## src/rtl/freq_track_ctrl.sv

```systemverilog
// -----------------------------------------------------------------------------
// freq_track_ctrl
//
// Purpose: phase-tracking controller for a resonant drive. Requests a
// voltage/current edge-time measurement, computes phase = i_edge - v_edge, and
// nudges the 16-bit drive frequency word by STEP toward zero phase, clamped to
// [F_MIN, F_MAX]. A measurement that never completes within TIMEOUT cycles,
// or reports a zero voltage period, parks the controller in FAULT until
// enable is dropped.
//
// Optional feature: define FT_LOCK_DET_EN to build the lock detector
// (locked=1 after LOCK_CNT consecutive in-band adjusts). Without it, locked=0.
//
// Ports:
//   clk          system clock
//   rst          asynchronous active-low reset
//   enable       tracking enable; low forces IDLE next cycle
//   meas_done    single-cycle measurement-complete pulse
//   v_edge_time  voltage edge timestamp (clk counts), valid with meas_done
//   i_edge_time  current edge timestamp (clk counts), valid with meas_done
//   v_period     voltage period (clk counts), valid with meas_done
//   meas_start   one-cycle pulse on the first cycle of every MEASURE visit
//   freq_word    drive frequency word; shows the new value in its load cycle
//   freq_load    one-cycle pulse whenever freq_word takes a new value
//   state        FSM state: 0 IDLE, 1 MEASURE, 2 ADJUST, 3 FAULT
//   locked       lock indication (FT_LOCK_DET_EN builds only)
//   fault        high while in FAULT
// -----------------------------------------------------------------------------
module freq_track_ctrl #(
    parameter int unsigned F_INIT    = 40000,
    parameter int unsigned F_MIN     = 20000,
    parameter int unsigned F_MAX     = 60000,
    parameter int unsigned STEP      = 16,
    parameter int unsigned PHASE_TOL = 8,
    parameter int unsigned TIMEOUT   = 1_000_000,
    parameter int unsigned LOCK_CNT  = 4
) (
    input  logic        clk,
    input  logic        rst,
    input  logic        enable,
    input  logic        meas_done,
    input  logic [31:0] v_edge_time,
    input  logic [31:0] i_edge_time,
    input  logic [31:0] v_period,
    output logic        meas_start,
    output logic [15:0] freq_word,
    output logic        freq_load,
    output logic [1:0]  state,
    output logic        locked,
    output logic        fault
);

    typedef enum logic [1:0] {
        S_IDLE    = 2'd0,
        S_MEASURE = 2'd1,
        S_ADJUST  = 2'd2,
        S_FAULT   = 2'd3
    } state_t;

    localparam logic signed [32:0] TOL_P = 33'(PHASE_TOL);
    localparam logic signed [32:0] TOL_N = -TOL_P;

    state_t             r_state;
    state_t             w_state_nxt;
    logic [31:0]        r_tmo_cnt;
    logic               r_first;
    logic signed [32:0] r_phase;
    logic [15:0]        r_freq_word;
    logic [15:0]        w_word_nxt;
    logic [15:0]        w_adj_word;
    logic [16:0]        w_inc;
    logic [16:0]        w_dec;
    logic               w_timeout;
    logic               w_phase_hi;
    logic               w_phase_lo;
    logic signed [32:0] w_phase;

    // Zero-extend both timestamps so the 33-bit difference never wraps.
    assign w_phase    = $signed({1'b0, i_edge_time}) - $signed({1'b0, v_edge_time});
    assign w_phase_hi = (r_phase > TOL_P);
    assign w_phase_lo = (r_phase < TOL_N);
    assign w_timeout  = (r_tmo_cnt >= 32'(TIMEOUT - 1));

    // 17-bit intermediates: bit 16 catches borrow/carry before clamping.
    assign w_inc = {1'b0, r_freq_word} + 17'(STEP);
    assign w_dec = {1'b0, r_freq_word} - 17'(STEP);

    always_comb begin
        w_adj_word = r_freq_word;
        if (w_phase_hi)
            w_adj_word = (w_dec[16] || (w_dec < 17'(F_MIN))) ? 16'(F_MIN) : w_dec[15:0];
        else if (w_phase_lo)
            w_adj_word = (w_inc > 17'(F_MAX)) ? 16'(F_MAX) : w_inc[15:0];
    end

    always_comb begin
        w_word_nxt = r_freq_word;
        if (enable) begin
            if (r_state == S_IDLE)
                w_word_nxt = 16'(F_INIT);
            else if (r_state == S_ADJUST)
                w_word_nxt = w_adj_word;
        end
    end

    // State register.
    always_ff @(posedge clk or negedge rst) begin
        if (!rst) begin
            r_state <= S_IDLE;
        end else begin
            // NOTE: sequential state uses non-blocking assignment so every
            // register samples the pre-edge values regardless of block order.
            r_state <= w_state_nxt;
        end
    end

    // Next-state logic.
    always_comb begin
        // NOTE: default assignment first so no path leaves w_state_nxt
        // unassigned, which would infer a latch.
        w_state_nxt = r_state;
        if (!enable) begin
            w_state_nxt = S_IDLE;
        end else begin
            case (r_state)
                S_IDLE:    w_state_nxt = S_MEASURE;
                S_MEASURE: begin
                    // meas_done takes priority over a coincident timeout.
                    if (meas_done)
                        w_state_nxt = (v_period == 32'd0) ? S_FAULT : S_ADJUST;
                    else if (w_timeout)
                        w_state_nxt = S_FAULT;
                end
                S_ADJUST:  w_state_nxt = S_MEASURE;
                S_FAULT:   w_state_nxt = S_FAULT;
                default:   w_state_nxt = S_IDLE;
            endcase
        end
    end

    // Output logic.
    always_comb begin
        meas_start = enable && (r_state == S_MEASURE) && r_first;
        freq_load  = enable && ((r_state == S_IDLE) ||
                                ((r_state == S_ADJUST) && (w_adj_word != r_freq_word)));
        fault      = (r_state == S_FAULT);
        freq_word  = w_word_nxt;
        state      = r_state;
    end

    // Datapath registers.
    always_ff @(posedge clk or negedge rst) begin
        if (!rst) begin
            r_freq_word <= 16'(F_INIT);
            r_tmo_cnt   <= '0;
            r_first     <= 1'b0;
            r_phase     <= '0;
        end else begin
            r_freq_word <= w_word_nxt;
            r_first     <= (w_state_nxt == S_MEASURE) && (r_state != S_MEASURE);
            // Counter runs only while staying in MEASURE, so every entry starts at 0.
            if ((r_state == S_MEASURE) && (w_state_nxt == S_MEASURE))
                r_tmo_cnt <= r_tmo_cnt + 32'd1;
            else
                r_tmo_cnt <= '0;
            if (enable && (r_state == S_MEASURE) && meas_done)
                r_phase <= w_phase;
        end
    end

`ifdef FT_LOCK_DET_EN
    localparam int unsigned LW = $clog2(LOCK_CNT + 1) + 1;

    logic [LW-1:0] r_lock_cnt;

    always_ff @(posedge clk or negedge rst) begin
        if (!rst) begin
            r_lock_cnt <= '0;
        end else if ((w_state_nxt == S_IDLE) || (w_state_nxt == S_FAULT)) begin
            r_lock_cnt <= '0;
        end else if (r_state == S_ADJUST) begin
            if (w_phase_hi || w_phase_lo)
                r_lock_cnt <= '0;
            else if (r_lock_cnt < LW'(LOCK_CNT))
                r_lock_cnt <= r_lock_cnt + 1'b1;
        end
    end

    assign locked = (r_lock_cnt >= LW'(LOCK_CNT));
`else
    assign locked = 1'b0;
`endif

endmodule

```

## config.mk

```make
export PLATFORM = ihp-sg13g2
export DESIGN_NAME = freq_track_ctrl
export DESIGN_NICKNAME = d
export VERILOG_FILES = /design/src/rtl/freq_track_ctrl.sv
export SDC_FILE = /design/constraint.sdc
export NUM_CORES = 1
export LEC_CHECK = 0
export BUFFER_PORTS_ARGS = -buffer_cell sg13g2_buf_2
export CAP_MARGIN = 20
export CORE_MARGIN = 18
export CORE_UTILIZATION = 51
export CTS_CLUSTER_SIZE = 8
export DETAILED_ROUTE_END_ITERATION = 16
export PLACE_DENSITY_LB_ADDON = 0.2
export REMOVE_ABC_BUFFERS = 1
export SLEW_MARGIN = 15
export SYNTH_ARGS = -nofsm -noshare
export SYNTH_HDL_FRONTEND = slang
export SYNTH_SLANG_ARGS = --single-unit
```

## constraint.sdc

```tcl
create_clock -name clk -period 1.8 [get_ports clk]
set_input_delay 0 -clock clk [delete_from_list [all_inputs] [get_ports clk]]
set_output_delay 0 -clock clk [all_outputs]
set_load 0.01 [all_outputs]
```

Yosys cells after proc, flatten, opt, wreduce, memory -nomap -nowiden
Cells that the tools add are included.

storage, ports and cells
  register bits = 84
  output and inout port bits = 22

operators by class
  add/sub/neg operators = 4
  equal/unequal tests = 6
  reduce and logical (&&, ||, !) cells = 12
  mux-type cells = 13
  order comparisons = 5

operators by type and width
  cell                     number
  $mux W16                 7
  $gt A33 B5 Y1 const B    1
  $lt A33 B4 Y1 const B    1
  $sub A32 B32 Y33         1
  $add A32 B1 Y32 const B  1
  $ge A32 B20 Y1 const B   1
  $logic_not A32 Y1        1
  $mux W32                 1
  $add A16 B5 Y17 const B  1
  $gt A17 B16 Y1 const B   1
  $lt A17 B15 Y1 const B   1
  $sub A16 B5 Y17 const B  1
  $ne A16 B16 Y1           1
  $logic_and A1 B1 Y1      7
  $mux W2                  3
  $pmux W2 S3              1
  $eq A2 B1 Y1 const B     2
  $eq A2 B2 Y1 const B     2
  $logic_not A2 Y1         1
  $logic_or A1 B1 Y1       2
  $ne A2 B1 Y1 const B     1
  $reduce_or A2 Y1         1
  $mux W1                  1

Depth between registers and ports, before layout
Gate-level depths: netlist of run 1.

  depth in word-level cells = 9
  depth in mapped cells = 14
  gate-level depth less buffers = 12

Worst setup path after synthesis of run 1
OpenSTA, ideal clock, no wires.

  path kind = register to register
  from = reg r_tmo_cnt[1]
  to = reg r_tmo_cnt[18]
  slack = 0.052 ns
  arrival time = 1.628 ns
  setup time = 0.120 ns
  required time = 1.680 ns
  cell stages (with the launch flop) = 14
  cell sequence = dfrbpq_1 and4_1 and3_1 buf_2 nand3_1 nor2_2 nand3_1 nor2_2 and2_2 nand3_1 nor2_2 nand3_1 xor2_1 nor2_2

between the ends
  cells in the longest elaborated chain, start to end = 8

ends and longest elaborated chain
  element                 line  RTL
  from (decl)             65    logic [31:0] r_tmo_cnt;
  from (signal assigned)  163   r_tmo_cnt <= r_tmo_cnt + 32'd1;
  $ge A32 B20 Y1          82    assign w_timeout = (r_tmo_cnt >= 32'(TIMEOUT - 1));
  $mux W2                 131   else if (w_timeout)
  $mux W2                 129   if (meas_done)
  $pmux W2 S3             125   case (r_state)
  $mux W2                 122   if (!enable) begin
  $eq A2 B1 Y1            162   if ((r_state == S_MEASURE) && (w_state_nxt == S_MEASURE))
  $logic_and A1 B1 Y1     162
  $mux W32 (*)            162

Every way passes the cells marked *; elsewhere a longest branch is shown, timed or not.
A chain may end at the register's enable or synchronous reset.

Final worst setup path of run 1
  from = reg r_freq_word[6]
  to = out freq_load

between the ends
  cells in the longest elaborated chain, start to end = 9

ends and longest elaborated chain
  element                                                    line    RTL
  from (decl)                                                68      logic [15:0] r_freq_word;
  from (signal assigned)                                     154     r_freq_word <= 16'(F_INIT);
  from (signal assigned)                                     159     r_freq_word <= w_word_nxt;
  $add A16 B5 Y17 / $sub A16 B5 Y17 (equally long branches)  85, 86
  $gt A17 B16 Y1 / $lt A17 B15 Y1 (equally long branches)    93, 91
  $mux W16 / $logic_or A1 B1 Y1 (equally long branches)      93, 91
  $mux W16 (on tied branches)                                92, 91
  $mux W16                                                   90      if (w_phase_hi)
  $ne A16 B16 Y1 (*)                                         145     ((r_state == S_ADJUST) && (w_adj_word != r_freq_word)));
  $logic_and A1 B1 Y1 (*)                                    145
  $logic_or A1 B1 Y1 (*)                                     144     freq_load = enable && ((r_state == S_IDLE) ||
  $logic_and A1 B1 Y1 (*)                                    144
  to (decl)                                                  47      output logic freq_load,

Marks and branches as above.

==> impl_metrics.tcl, run 1 <==
set metrics [dict create \
    antenna_found_initial 0 \
    setup_viol 13 \
    initialDrtViolationCount 421 \
    p_per_area_mw_per_mm2 428 \
    synth-xor-area-share_pct 9.92 \
    peakVddDrop_mv 11.2 \
    cts_buffer_depth 2 \
    num_vias 6217 \
    synth_compound_gate_area_share_pct 16.0 \
    layout.nets 1112 \
    clock_latency_ns 0.29 \
    cts.sinks 72 \
    cts_tree "built" \
    wire_per_inst_um 24.1 \
    io_buffers 120 \
    worstPathCellList "buf_8, nor3_2, mux2_1, a21oi_2, and2_2, buf_2, buf_8, o21ai_1, nand2b_1, a21oi_2, nand2b_1, nand3_1, nor4_2, a21oi_2, buf_2" \
    rrSetupSlack_ns -0.13 \
    p_leak_nw 508 \
    layout-drive-gt1-share_pct 22.2 \
    worst-setup-path-type "reg2out" \
    h-tree-depth 4 \
    synthTopCellsByCount "87 x nand2_1, 83 x o21ai_1, 72 x dfrbpq_1, 72 x nor2_1" \
    drv_fanout 1 \
    final_hold_viol_count 0 \
    worst-path-max-fanout 6 \
    synth_comb_area_leader "simple AND/OR/NAND/NOR gates" \
    n_tap_cell 0 \
    num_rows 37 \
    synth.avg_cell_area_um2 13.4 \
    coreArea_mm2 0.0197 \
    holdPathEnd "r_phase[32]" \
    synthSimpleGateAreaFrac_pct 31.1 \
    synth_area_leaders "dfrbpq_1 34%, xnor2_1 7.4%, o21ai_1 7.3%, nand2_1 6.2%, nor2_1 5.1%" \
    r2r_cells 15 \
    worstMarginPinSlew_ns 0.282 \
    die_h_um 178 \
    finalMaxSlewViolations 0 \
    setup_ws_ns -0.369 \
    ys_ff_latch 72 \
    grt_pass1_vias 6031 \
    synth.distinct_cells 39 \
    io_pins 122 \
    dp_cells 919 \
    dp.final_hpwl_um 17900 \
    violations "max-fanout violations, negative setup slack" \
    min_period_ns 2.17 \
    synthMuxAreaShare_pct 1.79 \
    die_w_um 178 \
    final_util_pct 66.8 \
    place_ws_ns 0.0314 \
    antenna_cells 0 \
    totalNegativeSetupSlack_ns -2.24 \
    fin_crit_sh_pct 121 \
    cpPeakStageDelay_ns 0.22 \
    grt_first_pass_wirelength_um 37200 \
    crit_required_ns 1.80 \
    path_delay_family "simple AND/OR/NAND/NOR gates" \
    place_congestion 0.509 \
    fmaxAchievable_mhz 461 \
    crit_path_start_kind "flip-flop" \
    area_growth_pct 28.6 \
    hp-start "i_edge_time[31]" \
    via_per_inst 6.11 \
    critPathBufInv 4 \
    rsz0062_at_grt "true" \
    drv_cap 0 \
    clk_pin_slew_worst_paths_ns 0.03 \
    yosysWarnings 1 \
    synth_top_area_share_pct 34.4 \
    dieArea_mm2 0.0316 \
    hold_path_class "in2reg" \
    crit_arrival_ns 2.17 \
    status "finished with violations" \
    syn_area_mm2 0.0102 \
    antenna_left 0 \
    grt_max_degree 17 \
    postSynthCellCount 766 \
    skew_ns 0.00456 \
    grt_usage_pct 10.0 \
    relSlewSlack_pct 88.8 \
    synth_top_area_cell "dfrbpq_1" \
    first_pass_iters 4 \
    fin_cells 1018 \
    synth.yosys.seq_area_share_pct 34.4 \
    synthFlopType "dfrbpq_1" \
    critPathSlowestCell "dfrbpq_2" \
    cts_made_buffers 17 \
    drc 0 \
    hold_depth 3 \
    synth_most_common_cell "nand2_1" \
    cts_root_buf "buf_8" \
    initial_core_util_pct 51.9 \
    wl_um 24500 \
    worstReg2RegStart "r_freq_word[6]" \
    total_power_w 0.00564 \
    rr_endpoint "r_freq_word[10]" \
    gr-total-overflow 0 \
    end_kind "primary output" \
    cp_common_cell "a21oi_2" \
]
## worst max-delay path by stage
stage	start	to	slack (ns)	cells after the start
floorplan	state[0]	r_phase[18]	-0.04	6
global placement	v_edge_time[10]	r_phase[32]	0.04	13
detailed placement	i_edge_time[9]	r_phase[31]	0.03	13
CTS	r_freq_word[6]	freq_load	-0.17	14
global route	r_freq_word[6]	freq_load	-0.49	15
finish	r_freq_word[6]	freq_load	-0.37	15
## state kept, by name (all words and copies together), names as in the netlist
register / cells
r_tmo_cnt: 20
state: 2
r_freq_word: 16
r_phase: 33
r_first: 1
## placed cells by master (no fill, tap or decap), types with 7 or more instances in the layout
| master | n |
|---|---|
| a221oi_1 | 14 |
| nor2b_1 | 34 |
| nand4_1 | 16 |
| nor3_1 | 11 |
| inv_1 | 58 |
| and2_1 | 9 |
| nor2_2 | 12 |
| buf_1 | 118 |
| nand2b_1 | 30 |
| mux2_1 | 8 |
| dfrbpq_2 | 14 |
| a22oi_1 | 15 |
| xnor2_1 | 52 |
| nand3b_1 | 7 |
| a21o_1 | 8 |
| nor4_2 | 9 |
| a21oi_2 | 10 |
| nand2_1 | 82 |
| nor2_1 | 65 |
| nor2b_2 | 7 |
| a21oi_1 | 35 |
| dfrbpq_1 | 58 |
| buf_16 | 17 |
| xor2_1 | 18 |
| buf_2 | 134 |
| nor4_1 | 18 |
| o21ai_1 | 83 |
| nand3_1 | 29 |
## stage by stage
stage	hold slack [ns]	instance area [um2]
3_3_place_gp	0.181	11400
5_1_grt	0.0136	13200
4_1_cts	0.00824	12900
6_report	0.00864	13200
2_1_floorplan	0.0865	9840
3_5_place_dp	0.185	11400
## cell type report
cell class | instances | area [um2]
Clock inverter | 8 | 43.5
Clock buffer | 17 | 749
Inverter | 52 | 290
Tie cell | 1 | 7.26
Fill cell | 948 | 6560
Timing Repair Buffer | 264 | 2320
Sequential cell | 72 | 3550
Multi-Input combinational cell | 604 | 6210
## layer usage
metal   track usage [%]  wire length (um)
Metal5                0                33
Metal4            0.517              1620
Metal3             13.6              9150
Metal2             27.5             13700
## cells by family (layout without fill, tap and decap cells)
family / count (synthesis) / in the layout
other: 1 / 1
muxes: 9 / 9
AOI/OAI and AO/OA: 165 / 165
buffers and inverters: 89 / 341
DFF: 72 / 72
and+or+nand+nor: 360 / 360
xor gates and xnor gates: 70 / 70
## power by group
part	total, W	internal [W]	switching [W]
Sequential	0.00262	0.00248	0.000142
Combinational	0.00113	0.000516	0.000611
Clock	0.00189	0.00134	0.000550
Total	0.00564	0.00434	0.00130
## tightest hold or removal path, stage by stage
cell and delay, ns:
buf_2 0.07, o21ai_1 0.07, mux2_1 0.11
## timing repair
| item | in CTS | in global routing |
|---|---|---|
| endpoints found under the hold margin | 6 | 0 |
| setup endpoints to repair | 16 | 45 |
| hold buffers | 6 | 0 |
| gates resized for setup | 50 | 26 |
| setup buffers | 46 | 39 |
| pin swaps | 29 | 31 |
No activity file was read; power rests on OpenSTA's default activity.
==> run 2: changes to the inputs <==
--- a/config.mk
+++ b/config.mk
@@ -12,8 +12,9 @@
 export CTS_CLUSTER_SIZE = 8
 export DETAILED_ROUTE_END_ITERATION = 16
 export PLACE_DENSITY_LB_ADDON = 0.2
+export RECOVER_POWER = 25
 export REMOVE_ABC_BUFFERS = 1
-export SLEW_MARGIN = 15
+export SLEW_MARGIN = 25
 export SYNTH_ARGS = -nofsm -noshare
 export SYNTH_HDL_FRONTEND = slang
 export SYNTH_SLANG_ARGS = --single-unit
==> impl_metrics.tcl, run 2 (same netlist as run 1, synthesis figures left out) <==
set metrics [dict create \
    hp-start "i_edge_time[31]" \
    status "finished with violations" \
    via_per_inst 6.12 \
    n_tap_cell 0 \
    grtUsagemetal3_pct 13.6 \
    dp_cells 919 \
    grt_first_pass_wirelength_um 37200 \
    final_cell_mix "132 x buf_2, 120 x buf_1, 83 x o21ai_1, 82 x nand2_1, 65 x nor2_1" \
    hold_path_class "in2reg" \
    holdPathEnd "r_phase[32]" \
    fin_crit_sh_pct 120 \
    reg_top3 "r_phase (33), r_tmo_cnt (20), r_freq_word (16)" \
    area_growth_pct 28.6 \
    worst-setup-path-type "reg2out" \
    hold_depth 3 \
    initial_core_util_pct 51.9 \
    crit_arrival_ns 2.17 \
    worstMarginPinSlew_ns 0.282 \
    antenna_cells 0 \
    path_delay_family "simple AND/OR/NAND/NOR gates" \
    cts_root_buf "buf_8" \
    place_congestion 0.509 \
    antenna_found_initial 0 \
    wl_metal4_um 1610 \
    cts_tree "built" \
    min_period_ns 2.17 \
    h-tree-depth 4 \
    critPathSlowestCell "dfrbpq_2" \
    gr-total-overflow 0 \
    setup_ws_ns -0.366 \
    r2r_cells 15 \
    rr_endpoint "r_freq_word[10]" \
    worst-path-max-fanout 6 \
    coreArea_mm2 0.0197 \
    cts_buffer_depth 2 \
    finalMaxSlewViolations 0 \
    mostFrequentLayoutCell "buf_2" \
    wl_metal3_um 9130 \
    use_metal4_pct 0.517 \
    rrSetupSlack_ns -0.13 \
    grt_max_degree 17 \
    critPathBufInv 4 \
    worstReg2RegStart "r_freq_word[6]" \
    skew_ns 0.00466 \
    drc 0 \
    die_h_um 178 \
    num_vias 6227 \
    initialDrtViolationCount 421 \
    drv_fanout 1 \
    grt_usage_pct 10.0 \
    cpPeakStageDelay_ns 0.22 \
    rsz0062_at_grt "true" \
    antenna_left 0 \
    cts_made_buffers 17 \
    die_w_um 178 \
    wire_per_inst_um 24.1 \
    io_pins 122 \
    clock_latency_ns 0.29 \
    num_rows 37 \
    final_hold_viol_count 0 \
    wl_metal2_um 13700 \
    relSlewSlack_pct 88.8 \
    layout.nets 1112 \
    crit_path_start_kind "flip-flop" \
    fin_cells 1018 \
    largest_register "r_phase" \
    peakVddDrop_mv 11.2 \
    drv_cap 0 \
    p_leak_nw 509 \
    largest_register_ff_count 33 \
    setup_viol 13 \
    fmaxAchievable_mhz 462 \
    place_ws_ns 0.0314 \
    cts.sinks 72 \
    clk_pin_slew_worst_paths_ns 0.03 \
    p_per_area_mw_per_mm2 428 \
    dieArea_mm2 0.0316 \
    grt_pass1_vias 6031 \
    first_pass_iters 5 \
    cp_common_cell "a21oi_2" \
    io_buffers 120 \
    busiest_layer "Metal2" \
    violations "max-fanout violations, negative setup slack" \
    worstPathCellList "buf_8, nor3_2, mux2_1, a21oi_2, and2_2, buf_2, buf_8, o21ai_1, nand2b_1, a21oi_2, nand2b_1, nand3_1, nor4_2, a21oi_2, buf_2" \
    end_kind "primary output" \
    crit_required_ns 1.80 \
    layout-drive-gt1-share_pct 22.0 \
    wl_um 24500 \
    grtUsagemetal2_pct 27.5 \
    dp.final_hpwl_um 17900 \
]
-- run 2: power by group --
part	total, W	switching (W)	internal [W]
combinational	0.00113	0.000611	0.000516
clock	0.00189	0.000551	0.00134
sequential	0.00262	0.000142	0.00248
total	0.00564	0.00130	0.00434
-- run 2: final cells by class --
| class | instances | area (um2) |
|---|---|---|
| fillers | 948 | 6560 |
| multi-input cells | 604 | 6210 |
| flip-flops and latches | 72 | 3550 |
| repair buffers | 264 | 2320 |
| clock buffers | 17 | 749 |
| inverters | 52 | 290 |
| clock inverters | 8 | 43.5 |
| tie cells | 1 | 7.26 |
-- run 2: worst reg2reg max path, delay by kind of cell, from the launching register on --
kind	cells	stage delay, ns
AO/OA/AOI/OAI	5	0.55
flip-flops	1	0.22
AND/OR/NAND/NOR	3	0.37
buffers and inverters	6	0.47
multiplexers	1	0.22
-- run 2: how the worst max path moves through the flow --
stage / from / to / slack (ns) / depth (start not counted)
6_report: r_freq_word[6] / freq_load / -0.37 / 15
5_1_grt: r_freq_word[6] / freq_load / -0.49 / 15
4_1_cts: r_freq_word[6] / freq_load / -0.17 / 14
3_5_place_dp: i_edge_time[9] / r_phase[31] / 0.03 / 13
3_3_place_gp: v_edge_time[10] / r_phase[32] / 0.04 / 13
2_1_floorplan: state[0] / r_phase[18] / -0.04 / 6
-- run 2: metrics by stage --
step / hold WS, ns / total power, W / area [um2] / TNS [ns] / util (%)
global route: 0.0136 / 0.00586 / 13200 / -4.49 / 66.8
floorplan: 0.0865 / 0.00313 / 9840 / -0.0398 / -
CTS: 0.00824 / 0.00556 / 12900 / -0.835 / 65.3
global placement: 0.181 / 0.00349 / 11400 / 0 / 58.0
finish: 0.00863 / 0.00564 / 13200 / -2.19 / 66.8
detailed placement: 0.185 / 0.00352 / 11400 / 0 / 58.0
-- run 2: what timing repair did --
action                                  in CTS  in global routing
endpoints found under the hold margin        6                  0
endpoints found under the setup margin      16                 45
hold buffers                                 6                  0
resized for setup                           50                 26
setup buffers                               46                 39
pin swaps                                   29                 31
-- run 2: per-layer routing --
layer,part of all wire [%],up-vias
Metal5,0.13,-
Metal4,6.6,4
Metal3,37,270
Metal2,56,2781
Metal1,-,3172
==> run 3: changes to the inputs <==
--- a/config.mk
+++ b/config.mk
@@ -7,11 +7,10 @@
 export LEC_CHECK = 0
 export BUFFER_PORTS_ARGS = -buffer_cell sg13g2_buf_2
 export CAP_MARGIN = 20
-export CORE_MARGIN = 18
 export CORE_UTILIZATION = 51
 export CTS_CLUSTER_SIZE = 8
 export DETAILED_ROUTE_END_ITERATION = 16
-export PLACE_DENSITY_LB_ADDON = 0.2
+export PLACE_DENSITY = 0.85
 export RECOVER_POWER = 25
 export REMOVE_ABC_BUFFERS = 1
 export SLEW_MARGIN = 25
==> impl_metrics.tcl, run 3 (same netlist as run 1, synthesis figures left out) <==
set metrics [dict create \
    violations "max-fanout violations, negative setup slack" \
    fin_crit_sh_pct 116 \
    largest_register_ff_count 33 \
    cts_tree "built" \
    layout.nets 1102 \
    wire_per_inst_um 23.2 \
    n_tap_cell 0 \
    final_cell_mix "131 x buf_2, 109 x buf_1, 83 x o21ai_1, 81 x nand2_1, 64 x nor2_1" \
    setup_viol 16 \
    status "finished with violations" \
    drc 0 \
    hold-worst-slack_ns 0.0152 \
    grt_first_pass_wirelength_um 35700 \
    skew_ns 0.00770 \
    setup_ws_ns -0.285 \
    clock_latency_ns 0.30 \
    end_kind "primary output" \
    coreArea_mm2 0.0197 \
    via_per_inst 6.09 \
    antenna_cells 0 \
    worst-setup-path-type "reg2out" \
    crit_arrival_ns 2.08 \
    cpPeakStageDelay_ns 0.23 \
    wl_um 23400 \
    critPathSlowestCell "or4_1" \
    crit_required_ns 1.80 \
    final_hold_viol_count 0 \
    hold_path_class "in2reg" \
    min_period_ns 2.08 \
    grt_max_degree 17 \
    crit_path_start_kind "flip-flop" \
    num_rows 37 \
    num_vias 6143 \
    p_per_area_mw_per_mm2 429 \
    clk_pin_slew_worst_paths_ns 0.03 \
    dieArea_mm2 0.0312 \
    drv_cap 0 \
    peakVddDrop_mv 7.22 \
    place_congestion 0.501 \
    reg_top3 "r_phase (33), r_tmo_cnt (20), r_freq_word (16)" \
    cts.sinks 72 \
    first_pass_iters 5 \
    layout-drive-gt1-share_pct 23.7 \
    cts_made_buffers 17 \
    fmaxAchievable_mhz 480 \
    final_util_pct 66.7 \
    area_growth_pct 28.4 \
    die_h_um 177 \
    antenna_found_initial 0 \
    io_pins 122 \
    dp.final_hpwl_um 17100 \
    fillerInstances 961 \
    worst-path-max-fanout 6 \
    io_buffers 120 \
    h-tree-depth 4 \
    grt_usage_pct 9.74 \
    initialDrtViolationCount 306 \
    cts_buffer_depth 2 \
    rsz0062_at_grt "true" \
    gr-total-overflow 0 \
    worstPathCellList "or4_1, nor4_2, a21oi_2, and2_2, nor2_2, nand3_1, a21oi_2, nand2b_1, nand3_1, nor4_2, a21oi_1, buf_2" \
    finalMaxSlewViolations 0 \
    largest_register "r_phase" \
    grt_pass1_vias 5817 \
    mostFrequentLayoutCell "buf_2" \
    relSlewSlack_pct 90.0 \
    initial_core_util_pct 51.9 \
    cts_root_buf "buf_8" \
    p_leak_nw 504 \
    die_w_um 177 \
    worstMarginPinSlew_ns 0.250 \
    drv_fanout 1 \
    antenna_left 0 \
]
[run 3: changes by cell type in the layout (fill, tap and decap cells not counted), sizes merged]
cell,change
buf,-11
dlygate4sd2,-1
dlygate4sd3,+2
[run 3: final timing paths]
check,slack [ns],endpoint,cells past startpoint,from
max in group asynchronous,0.73,r_phase[22],5,rst
hold reg to reg,0.29,r_phase[2],2,r_phase[2]
setup / recovery,-0.28,freq_load,12,r_freq_word[0]
setup reg to reg,0.06,r_freq_word[13],14,r_freq_word[5]
min in group asynchronous,0.39,r_freq_word[7],2,rst
hold / removal,0.02,r_phase[31],4,v_edge_time[31]
[run 3: area by class of cell]
type	count	area, um2	area share [%]
multi-input combinational	604	6260	47.6
sequential	72	3570	27.1
timing repair buffer	254	2240	17.0
clock buffer	17	749	5.69
inverter	52	288	2.19
clock inverter	8	43.5	0.331
tie	1	7.26	0.0552
[run 3: worst max-delay path: cells and delay by family, from the launching register on]
kind / cells / cell delay, ns
AND/OR/NAND/NOR: 8 / 1.21
buffers and inverters: 1 / 0.10
flip-flops: 1 / 0.18
AO/OA/AOI/OAI: 3 / 0.31
[run 3: timing repair]
action                     4_1_cts  5_1_grt
gates resized for setup         56       33
pin swaps                       32       48
setup endpoints to repair       18       25
setup buffers                   41       32
cloned                           0        0
hold buffers                     7        0
hold endpoints to repair         7        0
[run 3: layer usage]
metal | global-route usage, % | wire length (um) | up-vias
Metal4 | 0.666 | 1600 | 2
Metal5 | 0 | 5 | -
Metal1 | - | - | 3149
Metal3 | 13.8 | 9060 | 278
Metal2 | 26.0 | 12800 | 2714
[run 3: through the flow]
| stage | setup slack, ns | power, W | instances | cell area, um2 | TNS (ns) |
|---|---|---|---|---|---|
| 6_report | -0.285 | 0.00565 | 1008 | 13200 | -1.49 |
| 5_1_grt | -0.433 | 0.00586 | 1008 | 13200 | -4.13 |
| 4_1_cts | -0.153 | 0.00555 | 988 | 12900 | -0.792 |
| 3_5_place_dp | 0.0234 | 0.00350 | 917 | 11400 | 0 |
| 2_1_floorplan | -0.0398 | 0.00313 | 729 | 9840 | -0.0398 |
| 3_3_place_gp | 0.0484 | 0.00348 | 917 | 11400 | 0 |
[run 3: power breakdown]
part           switching, W  total (W)  internal [W]
Clock              0.000574    0.00192       0.00134
Sequential         0.000146    0.00263       0.00249
Combinational      0.000591    0.00110      0.000512
Total               0.00131    0.00565       0.00434
